The PDK used here is IHP SG13G2 with a modified .lib file: the timing, capacitance and power values were changed, while the .lef, .gds and wire RC files are unchanged. All results below are for the modified .lib, and differ from what the original PDK gives.

$ cat config.mk
export PLATFORM = ihp-sg13g2
export DESIGN_NAME = uart_cmd_parser_flat
export DESIGN_NICKNAME = d
export VERILOG_FILES = /design/src/rtl/uart_cmd_parser_if.sv /design/src/rtl/uart_cmd_parser.sv /design/src/flat_wrapper.sv
export SDC_FILE = /design/constraint.sdc
export NUM_CORES = 1
export LEC_CHECK = 0
export ABC_CLOCK_PERIOD_IN_PS = 1590
export BUFFER_PORTS_ARGS = -buffer_cell sg13g2_buf_2
export CAP_MARGIN = 30
export CORE_ASPECT_RATIO = 0.5
export CORE_UTILIZATION = 55
export CTS_BUF_LIST = sg13g2_buf_8
export CTS_CLUSTER_DIAMETER = 50
export CTS_CLUSTER_SIZE = 5
export DETAILED_ROUTE_END_ITERATION = 6
export LIB_FILES = /design/modified/sg13g2_stdcell_typ_1p20V_25C.lib
export MAX_ROUTING_LAYER = Metal4
export PLACE_DENSITY = 0.74
export SLEW_MARGIN = 30
export SYNTH_ARGS = -nofsm -noshare
export SYNTH_HDL_FRONTEND = slang
export SYNTH_SLANG_ARGS = --single-unit
$ cat constraint.sdc
create_clock -name I_clk -period 1.59 [get_ports I_clk]
set_input_delay 0 -clock I_clk [delete_from_list [all_inputs] [get_ports I_clk]]
set_output_delay 0 -clock I_clk [all_outputs]
set_load 0.02 [all_outputs]
$ cat src/rtl/uart_cmd_parser_if.sv
// Byte-input / register-write bundle between the UART receiver, the command parser and the register file.
interface uart_cmd_parser_if;
  logic       rx_done;
  logic [7:0] rx_data;
  logic       wr_en;
  logic [7:0] wr_addr;
  logic [7:0] wr_data;
  logic       frame_ok;
  logic       frame_err;
  logic       busy;

  modport master (
    input  rx_done, rx_data,
    output wr_en, wr_addr, wr_data, frame_ok, frame_err, busy
  );

  modport slave (
    output rx_done, rx_data,
    input  wr_en, wr_addr, wr_data, frame_ok, frame_err, busy
  );
endinterface

$ cat src/rtl/uart_cmd_parser.sv
// Assembles HDR/ADDR/LEN/DATA/CHK frames from UART bytes and replays verified payloads as register writes.
// Writes start the cycle after the CHK byte; bad, oversize or stalled frames are dropped with a frame_err pulse.
module uart_cmd_parser #(
  parameter int         CLK_FREQ      = 50000000,
  parameter int         UART_BPS      = 9600,
  parameter int         TIMEOUT_BYTES = 3,
  parameter logic [7:0] HDR           = 8'hA5,
  parameter int         MAX_LEN       = 8
) (
  input  logic              I_clk,
  input  logic              I_rst_n,
  uart_cmd_parser_if.master bus
);
  localparam int            TMO       = TIMEOUT_BYTES * 10 * (CLK_FREQ / UART_BPS);
  localparam int            CW        = ($clog2(TMO + 1) > 24) ? $clog2(TMO + 1) : 24;
  // Counter reads 0 the cycle after a strobe, so the error lands exactly TMO cycles after it.
  localparam logic [CW-1:0] TMO_LAST  = CW'(TMO - 2);
  localparam int            IW        = (MAX_LEN > 1) ? $clog2(MAX_LEN) : 1;
  localparam logic [7:0]    MAX_LEN_B = 8'(MAX_LEN);

  typedef enum logic [2:0] {
    S_IDLE, S_ADDR, S_LEN, S_DATA, S_CHK, S_WRITE
  } state_t;

  state_t        state;
  logic          rx_done_q;
  logic          byte_stb;
  logic [7:0]    addr;
  logic [7:0]    len;
  logic [7:0]    acc;
  logic [7:0]    idx;
  logic [CW-1:0] tmo_cnt;
  logic [7:0]    pbuf [MAX_LEN];

  assign byte_stb = bus.rx_done & ~rx_done_q;

  always_ff @(posedge I_clk) begin
    if (state == S_DATA && byte_stb)
      pbuf[idx[IW-1:0]] <= bus.rx_data;
  end

  always_ff @(posedge I_clk or negedge I_rst_n) begin
    if (!I_rst_n) begin
      state         <= S_IDLE;
      rx_done_q     <= 1'b0;
      addr          <= '0;
      len           <= '0;
      acc           <= '0;
      idx           <= '0;
      tmo_cnt       <= '0;
      bus.wr_en     <= 1'b0;
      bus.wr_addr   <= '0;
      bus.wr_data   <= '0;
      bus.frame_ok  <= 1'b0;
      bus.frame_err <= 1'b0;
      bus.busy      <= 1'b0;
    end else begin
      rx_done_q     <= bus.rx_done;
      bus.wr_en     <= 1'b0;
      bus.frame_ok  <= 1'b0;
      bus.frame_err <= 1'b0;
      case (state)
        S_IDLE: begin
          tmo_cnt <= '0;
          if (byte_stb && bus.rx_data == HDR) begin
            state    <= S_ADDR;
            bus.busy <= 1'b1;
          end
        end
        S_WRITE: begin
          tmo_cnt <= '0;
          if (idx == len) begin
            state    <= S_IDLE;
            bus.busy <= 1'b0;
          end else begin
            bus.wr_en    <= 1'b1;
            bus.wr_addr  <= addr + idx;
            bus.wr_data  <= pbuf[idx[IW-1:0]];
            bus.frame_ok <= (idx == len - 8'd1);
            idx          <= idx + 8'd1;
          end
        end
        default: begin
          // A strobe in the expiry cycle wins over the timeout.
          if (byte_stb) begin
            tmo_cnt <= '0;
            case (state)
              S_ADDR: begin
                addr  <= bus.rx_data;
                acc   <= bus.rx_data;
                state <= S_LEN;
              end
              S_LEN: begin
                if (bus.rx_data == 8'd0 || bus.rx_data > MAX_LEN_B) begin
                  bus.frame_err <= 1'b1;
                  bus.busy      <= 1'b0;
                  state         <= S_IDLE;
                end else begin
                  len   <= bus.rx_data;
                  acc   <= acc + bus.rx_data;
                  idx   <= '0;
                  state <= S_DATA;
                end
              end
              S_DATA: begin
                acc <= acc + bus.rx_data;
                idx <= idx + 8'd1;
                if (idx == len - 8'd1)
                  state <= S_CHK;
              end
              S_CHK: begin
                if (bus.rx_data == acc) begin
                  bus.wr_en    <= 1'b1;
                  bus.wr_addr  <= addr;
                  bus.wr_data  <= pbuf[0];
                  bus.frame_ok <= (len == 8'd1);
                  idx          <= 8'd1;
                  state        <= S_WRITE;
                end else begin
                  bus.frame_err <= 1'b1;
                  bus.busy      <= 1'b0;
                  state         <= S_IDLE;
                end
              end
              default: ;
            endcase
          end else if (tmo_cnt == TMO_LAST) begin
            tmo_cnt       <= '0;
            bus.frame_err <= 1'b1;
            bus.busy      <= 1'b0;
            state         <= S_IDLE;
          end else begin
            tmo_cnt <= tmo_cnt + 1'b1;
          end
        end
      endcase
    end
  end
endmodule

$ cat src/flat_wrapper.sv
// flat-port wrapper written by rule: the top's interface ports become plain ports
module uart_cmd_parser_flat 
#(
  parameter int         CLK_FREQ      = 50000000,
  parameter int         UART_BPS      = 9600,
  parameter int         TIMEOUT_BYTES = 3,
  parameter logic [7:0] HDR           = 8'hA5,
  parameter int         MAX_LEN       = 8
)
  (I_clk, I_rst_n, bus_rx_done, bus_rx_data, bus_wr_en, bus_wr_addr, bus_wr_data, bus_frame_ok, bus_frame_err, bus_busy);
  uart_cmd_parser_if bus_i ();
  input  logic I_clk;
  input  logic I_rst_n;
  input wire logic [$bits(bus_i.rx_done)-1:0] bus_rx_done;
  input wire logic [$bits(bus_i.rx_data)-1:0] bus_rx_data;
  output wire logic [$bits(bus_i.wr_en)-1:0] bus_wr_en;
  output wire logic [$bits(bus_i.wr_addr)-1:0] bus_wr_addr;
  output wire logic [$bits(bus_i.wr_data)-1:0] bus_wr_data;
  output wire logic [$bits(bus_i.frame_ok)-1:0] bus_frame_ok;
  output wire logic [$bits(bus_i.frame_err)-1:0] bus_frame_err;
  output wire logic [$bits(bus_i.busy)-1:0] bus_busy;
  assign bus_i.rx_done = bus_rx_done;
  assign bus_i.rx_data = bus_rx_data;
  assign bus_wr_en = bus_i.wr_en;
  assign bus_wr_addr = bus_i.wr_addr;
  assign bus_wr_data = bus_i.wr_data;
  assign bus_frame_ok = bus_i.frame_ok;
  assign bus_frame_err = bus_i.frame_err;
  assign bus_busy = bus_i.busy;
  uart_cmd_parser #(.CLK_FREQ(CLK_FREQ), .UART_BPS(UART_BPS), .TIMEOUT_BYTES(TIMEOUT_BYTES), .HDR(HDR), .MAX_LEN(MAX_LEN)) u_core (.I_clk(I_clk), .I_rst_n(I_rst_n), .bus(bus_i));
endmodule
$ cat ihp-sg13g2_excerpts/config.mk
# Excerpt of ihp-sg13g2/config.mk
# The design's config.mk overrides what is set with ?=.
export DONT_USE_CELLS += \
sg13g2_lgcp_1 \
sg13g2_sighold \
sg13g2_slgcp_1 \
sg13g2_dfrbp_2
export CORE_MARGIN ?= 17.5
export PLACE_DENSITY ?= 0.65
export MIN_ROUTING_LAYER    ?= Metal2
export MAX_ROUTING_LAYER    ?= Metal5
$ cat ihp-sg13g2_excerpts/tech.lef
# Excerpt of ihp-sg13g2/lef/sg13g2_tech.lef
LAYER Metal1
  TYPE ROUTING ;
  DIRECTION HORIZONTAL ;
  PITCH 0.42 ;
  WIDTH 0.16 ;
END Metal1
LAYER Metal2
  TYPE ROUTING ;
  DIRECTION VERTICAL ;
  PITCH 0.48 ;
  WIDTH 0.20 ;
END Metal2
LAYER Metal3
  TYPE ROUTING ;
  DIRECTION HORIZONTAL ;
  PITCH 0.42 ;
  WIDTH 0.20 ;
END Metal3
LAYER Metal4
  TYPE ROUTING ;
  DIRECTION VERTICAL ;
  PITCH 0.48 ;
  WIDTH 0.20 ;
END Metal4
LAYER Metal5
  TYPE ROUTING ;
  DIRECTION HORIZONTAL ;
  PITCH 0.42 ;
  WIDTH 0.20 ;
END Metal5
# Excerpt of ihp-sg13g2/lef/sg13g2_stdcell.lef
SITE CoreSite
  CLASS CORE ;
  SIZE 0.48 BY 3.78 ;
END CoreSite
$ cat ihp-sg13g2_excerpts/setRC.tcl
# Excerpt of ihp-sg13g2/setRC.tcl
# kohm/um and pF/um, for estimates until the routed wires are extracted.
set_layer_rc -layer Metal2 -resistance 2.53519E-03 -capacitance 1.69121E-04
set_layer_rc -layer Metal3 -resistance 1.54329E-03 -capacitance 1.82832E-04
set_layer_rc -layer Metal4 -resistance 6.31424E-04 -capacitance 1.66454E-04
set_layer_rc -layer Metal5 -resistance 6.84051E-04 -capacitance 8.57431E-05
set_wire_rc -signal -resistance 2.07259E-03 -capacitance 1.73072E-04
set_wire_rc -clock -resistance 2.48603E-03 -capacitance 1.44812E-04
$ cat ihp-sg13g2_excerpts/modified/cells.lib
/* modified .lib (not the original values) */
/* Excerpt of the modified library that the flow read. Cells: for some kinds of gate, the type with
   the most total area after synthesis of the first run. Some cells of the worst setup path after
   synthesis of the first run are included. Delay tables are given for some arcs of that path, cut
   to the rows and columns near its slews and loads. Of an arc's conditions, only those that set its
   delay on the path are kept. The other tables are samples, cut to their first index points. Other
   cells, attributes and tables are omitted. */
/* /design/modified/sg13g2_stdcell_typ_1p20V_25C.lib (modified) */
library (sg13g2_stdcell_typ_1p20V_25C) {
  delay_model : table_lookup;
  capacitive_load_unit (1,pf);
  leakage_power_unit : "1pW";
  time_unit : "1ns";
  voltage_unit : "1V";
  nom_voltage : 1.2;
  power_lut_template (POWER_7x7ds1) {
    variable_1 : input_transition_time;
    variable_2 : total_output_net_capacitance;
  }
  lu_table_template (TIMING_DELAY_7x7ds1) {
    variable_1 : input_net_transition;
    variable_2 : total_output_net_capacitance;
  }
  power_lut_template (passive_POWER_7x1ds1) {
    variable_1 : input_transition_time;
  }
  cell (sg13g2_a21oi_1) {
    area : 9.072;
    cell_leakage_power : 156.833;
    pin (Y) {
      direction : "output";
      function : "!((A1*A2)+B1)";
      timing () {
        related_pin : "A1";
        timing_sense : negative_unate;
        timing_type : combinational;
        cell_rise (TIMING_DELAY_7x7ds1) {
          index_1 ("0.0186, 0.0966");
          index_2 ("0.001, 0.0234, 0.039");
          values ( \
            "0.0487866, 0.185851, 0.279485", \
            "0.0755537, 0.219608, 0.313684" \
          );
        }
      }
    }
    pin (A1) {
      direction : "input";
      capacitance : 0.00412907;
    }
    pin (A2) {
      direction : "input";
      capacitance : 0.0041778;
    }
    pin (B1) {
      direction : "input";
      capacitance : 0.00394326;
    }
  }
  cell (sg13g2_and2_1) {
    area : 9.072;
    cell_leakage_power : 147.243;
    pin (X) {
      direction : "output";
      function : "(A*B)";
    }
    pin (A) {
      direction : "input";
      capacitance : 0.00266969;
    }
    pin (B) {
      direction : "input";
      capacitance : 0.00266293;
    }
  }
  cell (sg13g2_and4_1) {
    area : 14.5152;
    pin (X) {
      direction : "output";
      function : "(A*B*C*D)";
      timing () {
        related_pin : "B";
        timing_sense : positive_unate;
        timing_type : combinational;
        cell_rise (TIMING_DELAY_7x7ds1) {
          index_1 ("0.0186, 0.0966");
          index_2 ("0.001, 0.0234");
          values ( \
            "0.123756, 0.204473", \
            "0.152335, 0.233329" \
          );
        }
      }
    }
    pin (A) {
      direction : "input";
      capacitance : 0.00248826;
    }
    pin (B) {
      direction : "input";
      capacitance : 0.00262058;
    }
    pin (C) {
      direction : "input";
      capacitance : 0.00261575;
    }
    pin (D) {
      direction : "input";
      capacitance : 0.00262411;
    }
  }
  cell (sg13g2_buf_1) {
    area : 7.2576;
    cell_leakage_power : 112.523;
    pin (X) {
      direction : "output";
      function : "A";
    }
    pin (A) {
      direction : "input";
      capacitance : 0.0027387;
    }
  }
  cell (sg13g2_buf_4) {
    area : 14.5152;
    pin (X) {
      direction : "output";
      function : "A";
      timing () {
        related_pin : "A";
        timing_sense : positive_unate;
        timing_type : combinational;
        cell_fall (TIMING_DELAY_7x7ds1) {
          index_1 ("0.0186, 0.0966");
          index_2 ("0.001, 0.0936");
          values ( \
            "0.0512046, 0.10385", \
            "0.081873, 0.135345" \
          );
        }
      }
    }
    pin (A) {
      direction : "input";
      capacitance : 0.0044796;
    }
  }
  cell (sg13g2_dfrbpq_1) {
    area : 48.9888;
    cell_leakage_power : 587.093;
    pin (Q) {
      direction : "output";
      function : "IQ";
      timing () {
        related_pin : "CLK";
        timing_sense : non_unate;
        timing_type : rising_edge;
        cell_rise (TIMING_DELAY_7x7ds1) {
          index_1 ("0.0186, 0.0966");
          index_2 ("0.001, 0.0234, 0.039");
          values ( \
            "0.135991, 0.192754, 0.230439", \
            "0.168678, 0.225941, 0.263727" \
          );
        }
      }
    }
    pin (CLK) {
      direction : "input";
      capacitance : 0.00324053;
      internal_power () {
        rise_power (passive_POWER_7x1ds1) {
          index_1 ("0.0186, 0.0966");
          values ( \
            "0.00718042, 0.00692933" \
          );
        }
      }
    }
    pin (D) {
      direction : "input";
      capacitance : 0.00166096;
    }
    pin (RESET_B) {
      direction : "input";
      capacitance : 0.00595139;
    }
    ff (IQ,IQN) {
      clear : "RESET_B'";
      clocked_on : "CLK";
      next_state : "D";
    }
  }
  cell (sg13g2_inv_1) {
    area : 5.4432;
    cell_leakage_power : 95.1348;
    pin (Y) {
      direction : "output";
      function : "!(A)";
      timing () {
        related_pin : "A";
        timing_sense : negative_unate;
        timing_type : combinational;
        cell_rise (TIMING_DELAY_7x7ds1) {
          index_1 ("0.0186, 0.0966, 0.174");
          index_2 ("0.001, 0.0234");
          values ( \
            "0.0220042, 0.0908397", \
            "0.0426217, 0.136296", \
            "0.0529215, 0.172302" \
          );
        }
      }
    }
    pin (A) {
      direction : "input";
      capacitance : 0.00395708;
    }
  }
  cell (sg13g2_mux2_1) {
    area : 18.144;
    cell_leakage_power : 243.876;
    pin (X) {
      direction : "output";
      function : "(!S*A0)+(S*A1)";
      timing () {
        related_pin : "A0";
        timing_sense : positive_unate;
        timing_type : combinational;
        cell_rise (TIMING_DELAY_7x7ds1) {
          index_1 ("0.0186, 0.0966, 0.174");
          index_2 ("0.001, 0.0234");
          values ( \
            "0.06221, 0.117818", \
            "0.0901744, 0.146045", \
            "0.109204, 0.165778" \
          );
        }
      }
      internal_power () {
        related_pin : "S";
        rise_power (POWER_7x7ds1) {
          index_1 ("0.0186, 0.0966, 0.174");
          index_2 ("0.001, 0.0234, 0.039");
          values ( \
            "0.00916754, 0.00955194, 0.00957972", \
            "0.00907528, 0.0094402, 0.00949918", \
            "0.00904377, 0.00933718, 0.00939939" \
          );
        }
      }
    }
    pin (A0) {
      direction : "input";
      capacitance : 0.00350349;
    }
    pin (A1) {
      direction : "input";
      capacitance : 0.00363461;
    }
    pin (S) {
      direction : "input";
      capacitance : 0.00636339;
    }
  }
  cell (sg13g2_nand2_1) {
    area : 7.2576;
    cell_leakage_power : 69.0588;
    pin (Y) {
      direction : "output";
      function : "!(A*B)";
    }
    pin (A) {
      direction : "input";
      capacitance : 0.00285707;
    }
    pin (B) {
      direction : "input";
      capacitance : 0.00294834;
    }
  }
  cell (sg13g2_nand4_1) {
    area : 10.8864;
    pin (Y) {
      direction : "output";
      function : "!(A*B*C*D)";
      timing () {
        related_pin : "D";
        timing_sense : negative_unate;
        timing_type : combinational;
        cell_fall (TIMING_DELAY_7x7ds1) {
          index_1 ("0.0186, 0.0966");
          index_2 ("0.001, 0.0234");
          values ( \
            "0.0696833, 0.219148", \
            "0.091387, 0.243587" \
          );
        }
      }
    }
    pin (A) {
      direction : "input";
      capacitance : 0.00284232;
    }
    pin (B) {
      direction : "input";
      capacitance : 0.00298024;
    }
    pin (C) {
      direction : "input";
      capacitance : 0.00299878;
    }
    pin (D) {
      direction : "input";
      capacitance : 0.00296935;
    }
  }
  cell (sg13g2_nor2_1) {
    area : 7.2576;
    cell_leakage_power : 101.996;
    pin (Y) {
      direction : "output";
      function : "!(A+B)";
      internal_power () {
        related_pin : "B";
        rise_power (POWER_7x7ds1) {
          index_1 ("0.0186, 0.0966, 0.174");
          index_2 ("0.001, 0.0234, 0.039");
          values ( \
            "0.00150292, 0.00178403, 0.00178571", \
            "0.00144679, 0.0016136, 0.0016375", \
            "0.00155047, 0.00159872, 0.00161153" \
          );
        }
      }
    }
    pin (A) {
      direction : "input";
      capacitance : 0.0035576;
    }
    pin (B) {
      direction : "input";
      capacitance : 0.0034153;
    }
  }
  cell (sg13g2_nor2_2) {
    area : 10.8864;
    pin (Y) {
      direction : "output";
      function : "!(A+B)";
      timing () {
        related_pin : "B";
        timing_sense : negative_unate;
        timing_type : combinational;
        cell_rise (TIMING_DELAY_7x7ds1) {
          index_1 ("0.0966, 0.174");
          index_2 ("0.001, 0.0234");
          values ( \
            "0.0361094, 0.0932694", \
            "0.0435022, 0.113129" \
          );
        }
      }
    }
    pin (A) {
      direction : "input";
      capacitance : 0.00678988;
    }
    pin (B) {
      direction : "input";
      capacitance : 0.00655705;
    }
  }
  cell (sg13g2_o21ai_1) {
    area : 9.072;
    cell_leakage_power : 184.894;
    pin (Y) {
      direction : "output";
      function : "!((A1+A2)*B1)";
      timing () {
        related_pin : "A1";
        timing_sense : negative_unate;
        timing_type : combinational;
        cell_rise (TIMING_DELAY_7x7ds1) {
          index_1 ("0.0186, 0.0966, 0.174");
          index_2 ("0.001, 0.0234, 0.039");
          values ( \
            "0.0581521, 0.194555, 0.287956", \
            "0.082953, 0.222748, 0.316395", \
            "0.0990791, 0.246876, 0.340865" \
          );
        }
      }
    }
    pin (A1) {
      direction : "input";
      capacitance : 0.00451788;
    }
    pin (A2) {
      direction : "input";
      capacitance : 0.0044764;
    }
    pin (B1) {
      direction : "input";
      capacitance : 0.0043009;
    }
  }
  cell (sg13g2_or2_1) {
    area : 9.072;
    cell_leakage_power : 104.554;
    pin (X) {
      direction : "output";
      function : "(A+B)";
      timing () {
        related_pin : "A";
        timing_sense : positive_unate;
        timing_type : combinational;
        cell_rise (TIMING_DELAY_7x7ds1) {
          index_1 ("0.0186, 0.0966");
          index_2 ("0.001, 0.0234");
          values ( \
            "0.0383294, 0.0831919", \
            "0.0636007, 0.108819" \
          );
        }
      }
    }
    pin (A) {
      direction : "input";
      capacitance : 0.0029625;
    }
    pin (B) {
      direction : "input";
      capacitance : 0.00275654;
    }
  }
  cell (sg13g2_tiehi) {
    area : 7.2576;
    cell_leakage_power : 55.7435;
    pin (L_HI) {
      direction : "output";
      function : "1";
    }
  }
  cell (sg13g2_xnor2_1) {
    area : 14.5152;
    cell_leakage_power : 274.621;
    pin (Y) {
      direction : "output";
      function : "!(A^B)";
      timing () {
        related_pin : "B";
        timing_sense : positive_unate;
        timing_type : combinational;
        when : "A";
        cell_rise (TIMING_DELAY_7x7ds1) {
          index_1 ("0.0186, 0.0966");
          index_2 ("0.001, 0.0234");
          values ( \
            "0.0571804, 0.113313", \
            "0.084278, 0.141676" \
          );
        }
      }
    }
    pin (A) {
      direction : "input";
      capacitance : 0.00612775;
    }
    pin (B) {
      direction : "input";
      capacitance : 0.00554626;
    }
  }
}
Results with the modified .lib:
# Cells and area after synthesis of the first run, for the excerpt's cell types
[synth_cells_by_type]
columns = ["cell", "count", "total_area_um2"]
rows = [
  ["dfrbpq_1", 144, 7054.4],
  ["mux2_1", 82, 1487.8],
  ["nor2_1", 91, 660.4],
  ["o21ai_1", 57, 517.1],
  ["a21oi_1", 50, 453.6],
  ["xnor2_1", 30, 435.5],
  ["nand2_1", 49, 355.6],
  ["buf_1", 40, 290.3],
  ["buf_4", 16, 232.2],
  ["nand4_1", 18, 196.0],
  ["inv_1", 32, 174.2],
  ["and2_1", 14, 127.0],
  ["and4_1", 5, 72.6],
  ["or2_1", 8, 72.6],
  ["nor2_2", 3, 32.7],
  ["tiehi", 1, 7.3],
  ["other types (20)", 193, 2383.3],
  ["total", 833, 14552.5],
]

# Slew, load and delay along the worst setup path after synthesis of the first run
# Ideal clock, no wire load.
[synth_path_start]
path_kind = "reg-to-reg"
launch_clk_at_ns = 0.0000
[synth_arcs]
columns = ["cell", "pins", "edge_in_out", "input_transition_ns", "output_load_pF", "arc_delay_ns", "t_out_ns"]
rows = [
  ["dfrbpq_1", "CLK to Q", "rise to rise", 0.0000, 0.0214, 0.1797, 0.1797],
  ["and4_1", "B to X", "rise to rise", 0.0829, 0.0032, 0.1553, 0.3350],
  ["buf_2", "A to X", "rise to rise", 0.0390, 0.0148, 0.0714, 0.4064],
  ["nand4_1", "D to Y", "rise to fall", 0.0348, 0.0043, 0.0962, 0.5026],
  ["buf_4", "A to X", "fall to fall", 0.0774, 0.0296, 0.0908, 0.5934],
  ["nor4_2", "B to Y", "fall to rise", 0.0319, 0.0083, 0.1081, 0.7016],
  ["and2_1", "B to X", "rise to rise", 0.1000, 0.0032, 0.1063, 0.8079],
  ["buf_2", "A to X", "rise to rise", 0.0282, 0.0148, 0.0671, 0.8750],
  ["nand4_1", "D to Y", "rise to fall", 0.0345, 0.0119, 0.1472, 1.0222],
  ["nor2_2", "B to Y", "fall to rise", 0.1411, 0.0056, 0.0535, 1.0757],
  ["xnor2_1", "B to Y", "rise to rise", 0.0435, 0.0035, 0.0722, 1.1478],
  ["nor2_1", "B to Y", "rise to fall", 0.0530, 0.0017, 0.0232, 1.1711],
]
[synth_path_end]
arrival_time_ns = 1.1711
required_ns = 1.4868
path_slack_ns = 0.3158

Results with the modified .lib:
==> results of run 1 <==
state kept, by name, indices dropped and copies added (netlist names):
signal and flops:
u_core.pbuf 64, u_core.addr 8, u_core.state 3, u_core.idx 8, u_core.bus.frame_ok 1, u_core.bus.frame_err 1
u_core.tmo_cnt 24, u_core.rx_done_q 1, u_core.bus.busy 1, u_core.len 8, u_core.bus.wr_data 8, u_core.bus.wr_en 1
u_core.bus.wr_addr 8, u_core.acc 8
Yosys cell counts:
library cell	instances	area, um^2
buf_1	40	290
and2_1	14	127
a21o_2	1	14.5
nor3_2	2	32.7
nor2b_1	12	109
mux4_1	6	229
or3_1	1	12.7
or2_1	8	72.6
tiehi	1	7.26
nand4_1	18	196
a221oi_1	9	131
nand3b_1	4	50.8
buf_4	16	232
o21ai_1	57	517
nand3_1	22	200
inv_1	32	174
nand2b_1	8	72.6
nand2_1	49	356
buf_2	21	191
or4_1	1	14.5
buf_8	5	118
mux2_1	82	1490
a21oi_1	50	454
dfrbpq_1	144	7050
nor2_2	3	32.7
nor3_1	25	227
nor2_1	91	660
xor2_1	22	319
nor4_1	11	120
xnor2_1	30	435
nor4_2	3	65.3
a21o_1	6	76.2
and4_1	5	72.6
a21oi_2	6	87.1
and3_1	6	76.2
a22oi_1	22	239
power groups by stage:
stage	clock, mW	combinational [mW]	sequential [mW]
after detailed placement	0	3.16	4.43
after CTS	3.50	3.20	4.41
after global routing	3.68	3.54	4.49
after global placement	0	3.10	4.40
after floorplan	0	2.57	4.33
final	3.47	3.21	4.41
layer usage:
layer   vias to the layer above  track usage (%)  share of wire [%]
Metal2                     2864             21.2                 53
Metal3                      135             13.9                 44
Metal1                     3256                -                  -
Metal5                        -                -                  0
Metal4                        0            0.135                2.7
stage by stage:
step,worst slack (ns),hold slack [ns],instance area (um^2),util [%]
2_1_floorplan,0.316,0.0280,15000,-
3_3_place_gp,0.215,0.0864,15100,58.2
4_1_cts,0.156,0.0685,16500,63.5
5_1_grt,0.0141,0.0873,16500,63.5
6_report,0.159,0.0818,16500,63.5
3_5_place_dp,0.145,0.0906,15100,58.2
cells by family after synthesis:
kind of cell              share of synthesized area (%)
AOI/OAI and AO/OA                                  10.4
other                                            0.0499
xor gates and xnor gates                           5.19
DFF                                                48.5
and+or+nand+nor                                    17.2
buffers and inverters                              6.91
muxes                                              11.8
area by class of cell:
| type | count | area, um^2 |
|---|---|---|
| Inverter | 32 | 174 |
| Sequential cell | 144 | 7050 |
| Multi-Input combinational cell | 574 | 6490 |
| Fill cell | 1270 | 9490 |
| Clock buffer | 49 | 1160 |
| Timing Repair Buffer | 128 | 1110 |
| Clock inverter | 16 | 87.1 |
| Tie cell | 64 | 464 |
worst min-delay path, stage by stage:
cell     delay (ns)
buf_2          0.07
nor4_2         0.04
nand4_1        0.05
and2_1         0.09
a22oi_1        0.05
how the worst max path moves through the flow:
stage	start	endpoint	cells after the start
after floorplan	u_core.tmo_cnt[0]	u_core.tmo_cnt[23]	11
after global placement	u_core.acc[2]	u_core.bus.wr_data[7]	9
after detailed placement	u_core.acc[2]	u_core.bus.wr_data[5]	9
after CTS	u_core.acc[2]	u_core.bus.wr_addr[0]	9
after global routing	u_core.acc[2]	u_core.bus.wr_addr[0]	9
final	u_core.acc[2]	u_core.bus.wr_addr[0]	9
==> reports/qor.yml, run 1 <==
dr.pass1.iters: 5
crit_chain: "or2_1, a21oi_1, nand3_1, a21oi_1, and2_1, buf_8, buf_1, nor2_1, a21oi_1"
cp_max_fo: 8
diodes: 0
syn_avg_cell_area_um2: 17.5
status: "complete, but fails checks"
rsz0062_at_grt: "false"
dr_wl_metal4_um: 682
ctsHtreeMaxLevel: 5
antenna_left: 0
nWellTaps: 0
violations: "fanout limit"
dieWidth_um: 265
slew-limit-headroom_pct: 82.7
drc: 0
yosysSeqAreaShare_pct: 48.5
p_total_mw: 11.1
rr_worst_depth: 9
hold-path-cell-count: 5
dp.cells: 933
hpwl_um: 18400
grt_antenna_before_repair: 0
gp_congestion: 0.549
numPortBuffers: 30
track_usage_pct: 12.0
worst-setup-path-type: "flip-flop to flip-flop"
worstPathBufferInverterCount: 2
vias: 6255
synthCells: 833
numCtsBuffers: 49
hold_viol: 0
syn2layout_area_growth_pct: 13.6
powerDensity_nw_per_um2: 671
drv_fanout: 1
drt_iter0_drc: 353
hold_start: "bus_rx_data[6]"
p_switching_mw: 3.78
cts_setup_buffers: 0
seq_power_share_pct: 39.8
ioPinCount: 31
cts_tree: "built"
routedWlPerCell_um: 24.9
setup-violations-final: 0
synth_seq_cells: 144
switching_share_pct: 34.1
syn_area_um2: 14600
p_int_mw: 7.31
dieArea_um2: 39800
finalMaxSlewViolations: 0
metal2Wirelength_um: 13300
vias_per_cell: 6.21
tightest_slew_ns: 0.433
cp_top_family: "simple AND/OR/NAND/NOR gates"
timing.reg2reg.setup_slack_ns: 0.16
final.setup.tns_ns: 0
cts_sinks: 144
overflow: 0
die_y_um: 150
start_kind: "flip-flop"
crit_path_max_incr_delay_ns: 0.20
grt_first_pass_wirelength_um: 40900
critical_path_arrival_ns: 1.57
cts_root_buf: "buf_8"
combPwrFrac_pct: 28.9
drv_cap: 0
layout_commonest_cell: "dfrbpq_1"
wl_metal3_um: 11100
ys_types: 36
total_leakage_power_nw: 702
end_kind: "flip-flop"
layout-drive-gt1-share_pct: 10.1
slowest_stage: "and2_1"
cpMostUsedCell: "a21oi_1"
period_share_pct: 90.0
cts_hold_buf: 9
grt_pass1_vias: 6449
layout_common_cells: "144 x dfrbpq_1, 91 x nor2_1, 82 x mux2_1"
grt_max_degree: 17
crit_required_ns: 1.73
wl_um: 25100
start_util_pct: 55.9
period_minus_slack_ns: 1.43
timing.fmax_mhz: 699
core-area_um2: 26000
r2r-end: "u_core.bus.wr_addr[0]"
ys_warn_count: 1
worstHoldEndpoint: "u_core.state[1]"
clk_latency_ns: 0.26
cts_buffer_depth: 3
instances_no_fill: 1007
path_clk_slew_ns: 0.02
reg2reg_from: "u_core.acc[2]"
hp-class: "input pin to flip-flop"
max-vdd-ir-drop_v: 0.0108
pwr-share-clk_pct: 31.3
final_nets: 1004
finalClockSkew_ns: 0.00766
core.rowCount: 30
post_cts_resized: 0
(Power assumes the default switching activity.)
==> inputs of run 2 (changes only) <==
--- a/config.mk
+++ b/config.mk
@@ -8,7 +8,7 @@
 export ABC_CLOCK_PERIOD_IN_PS = 1590
 export BUFFER_PORTS_ARGS = -buffer_cell sg13g2_buf_2
 export CAP_MARGIN = 30
-export CORE_ASPECT_RATIO = 0.5
+export CORE_ASPECT_RATIO = 1.2
 export CORE_UTILIZATION = 55
 export CTS_BUF_LIST = sg13g2_buf_8
 export CTS_CLUSTER_DIAMETER = 50
@@ -17,7 +17,7 @@
 export LIB_FILES = /design/modified/sg13g2_stdcell_typ_1p20V_25C.lib
 export MAX_ROUTING_LAYER = Metal4
 export PLACE_DENSITY = 0.74
-export SLEW_MARGIN = 30
+export SLEW_MARGIN = 20
 export SYNTH_ARGS = -nofsm -noshare
 export SYNTH_HDL_FRONTEND = slang
 export SYNTH_SLANG_ARGS = --single-unit
Results with the modified .lib:
==> run 2 against run 1 <==
The flow still finishes with violations (fanout limit); die area fell by 1.6%; power barely moved; register-to-register slack about the same; critical path depth is 2 higher.
==> reports/qor.yml, run 2 (synthesis gave the netlist of run 1 again) <==
hold_viol: 0  # unchanged
drv_cap: 0  # unchanged
ioPinCount: 31  # unchanged
cts_setup_buffers: 0  # unchanged
drc: 0  # unchanged
grt_use_metal4_pct: 0.195  # was 0.135%
routedWlPerCell_um: 24.6  # was 24.9 um
worst-setup-path-type: "input pin to flip-flop"  # was flip-flop to flip-flop
grt_util_metal2_pct: 22.1  # was 21.2%
rsz0062_at_grt: "false"  # unchanged
track_usage_pct: 12.0  # about the same
slew-limit-headroom_pct: 83.4  # was 82.7%
path_clk_slew_ns: 0.02  # about the same
post_cts_resized: 0  # unchanged
clk_latency_ns: 0.26  # about the same
vias: 6139  # was 6255
final_nets: 1002  # was 1004
dieWidth_um: 183  # was 265 um
die_y_um: 213  # was 150 um
finalMaxSlewViolations: 0  # unchanged
wl_um: 24700  # was 25100 um
antenna_left: 0  # unchanged
numCtsBuffers: 49  # unchanged
cts_buffer_depth: 3  # unchanged
core.rowCount: 46  # was 30
drv_fanout: 1  # unchanged
numPortBuffers: 30  # unchanged
period_share_pct: 90.6  # was 90.0%
crit_required_ns: 1.75  # was 1.73 ns
violations: "fanout limit"  # unchanged
gp_congestion: 0.583  # was 0.549
critical_path_arrival_ns: 1.60  # was 1.57 ns
grt_util_metal3_pct: 13.3  # was 13.9%
seqCellArea_um2: 7050  # unchanged
drt_iter0_drc: 353  # unchanged
tightest_slew_ns: 0.417  # was 0.433 ns
grt_first_pass_wirelength_um: 39800  # was 40900 um
period_minus_slack_ns: 1.44  # was 1.43 ns
status: "complete, but fails checks"  # unchanged
dieArea_um2: 39100  # was 39800 um^2
final.fill_count: 1280  # was 1270
syn2layout_area_growth_pct: 13.5  # was 13.6%
grt_antenna_before_repair: 0  # unchanged
ctsHtreeMaxLevel: 5  # unchanged
grt_max_degree: 17  # unchanged
grt_pass1_vias: 6317  # was 6449
start_util_pct: 56.6  # was 55.9%
cts_tree: "built"  # unchanged
instances_no_fill: 1005  # was 1007
nWellTaps: 0  # unchanged
layout_common_cells: "144 x dfrbpq_1, 91 x nor2_1, 82 x mux2_1"  # unchanged
largest_reg_flops: 64  # unchanged
total_leakage_power_nw: 676  # was 702 nW
hpwl_um: 18000  # was 18400 um
cts_sinks: 144  # unchanged
cts_hold_buf: 9  # unchanged
cts_root_buf: "buf_8"  # unchanged
final.setup.tns_ns: 0  # unchanged
powerDensity_nw_per_um2: 672  # was 671 nW/um^2
top_usage_layer: "Metal2"  # unchanged
max-vdd-ir-drop_v: 0.00773  # was 0.0108 V
vias_per_cell: 6.11  # was 6.21
layout-drive-gt1-share_pct: 10.1  # about the same
timing.fmax_mhz: 695  # was 699 MHz
hp-class: "input pin to flip-flop"  # unchanged
start_kind: "input pin"  # was flip-flop
dp.cells: 931  # was 933
core-area_um2: 25700  # was 26000 um^2
layout_commonest_cell: "dfrbpq_1"  # unchanged
dr.pass1.iters: 4  # was 5
overflow: 0  # unchanged
cp_max_fo: 8  # unchanged
multi_input_area_um2: 6490  # unchanged
setup-violations-final: 0  # unchanged
diodes: 0  # unchanged
end_kind: "flip-flop"  # unchanged
finalClockSkew_ns: 0.0190  # was 0.00766 ns
run 2: layout make-up:
cell class,count,share of cell area (%)
Sequential cell,144,42.7
Multi-Input combinational cell,574,39.3
Clock buffer,49,7.00
Timing Repair Buffer,126,6.62
Tie cell,64,2.81
Inverter,32,1.05
Clock inverter,16,0.527
run 2: routing by layer:
layer   up-vias  wire (um)
Metal5        -          0
Metal4        0        935
Metal3      126      10300
Metal2     2752      13400
Metal1     3261          -
run 2: power breakdown:
group / internal [mW] / switching [mW]
registers: 3.92 / 0.480
clock network: 2.13 / 1.35
logic: 1.27 / 1.94
run 2: critical path, cell delays in order:
cell,delay (ns)
dlygate4sd3_1,0.31
buf_2,0.09
buf_1,0.12
nor3_2,0.06
xnor2_1,0.11
nand3_1,0.17
a21oi_2,0.15
nand2_1,0.11
nor2_2,0.12
buf_1,0.18
mux2_1,0.16
run 2: worst paths after layout:
check	startpoint	end	slack (ns)	depth (start not counted)
max in group asynchronous	I_rst_n	u_core.tmo_cnt[4]	0.86	5
setup / recovery	bus_rx_data[0]	u_core.addr[4]	0.15	11
hold reg to reg	u_core.len[7]	u_core.len[7]	0.26	1
hold / removal	bus_rx_data[6]	u_core.acc[6]	0.09	4
setup reg to reg	u_core.acc[0]	u_core.bus.wr_addr[6]	0.16	9
min in group asynchronous	I_rst_n	u_core.bus.wr_data[0]	0.24	2
run 2: through the flow:
| step | utilization, % | setup WS [ns] | total power [mW] | hold WS (ns) | area (um^2) |
|---|---|---|---|---|---|
| finish | 64.3 | 0.150 | 11.1 | 0.0900 | 16500 |
| global route | 64.3 | 0.0693 | 11.7 | 0.0859 | 16500 |
| CTS | 64.3 | 0.161 | 11.1 | 0.0628 | 16500 |
| detailed placement | 58.8 | 0.181 | 7.61 | 0.0876 | 15100 |
| global placement | 58.8 | 0.174 | 7.55 | 0.0859 | 15100 |
| floorplan | - | 0.316 | 6.90 | 0.0280 | 15000 |
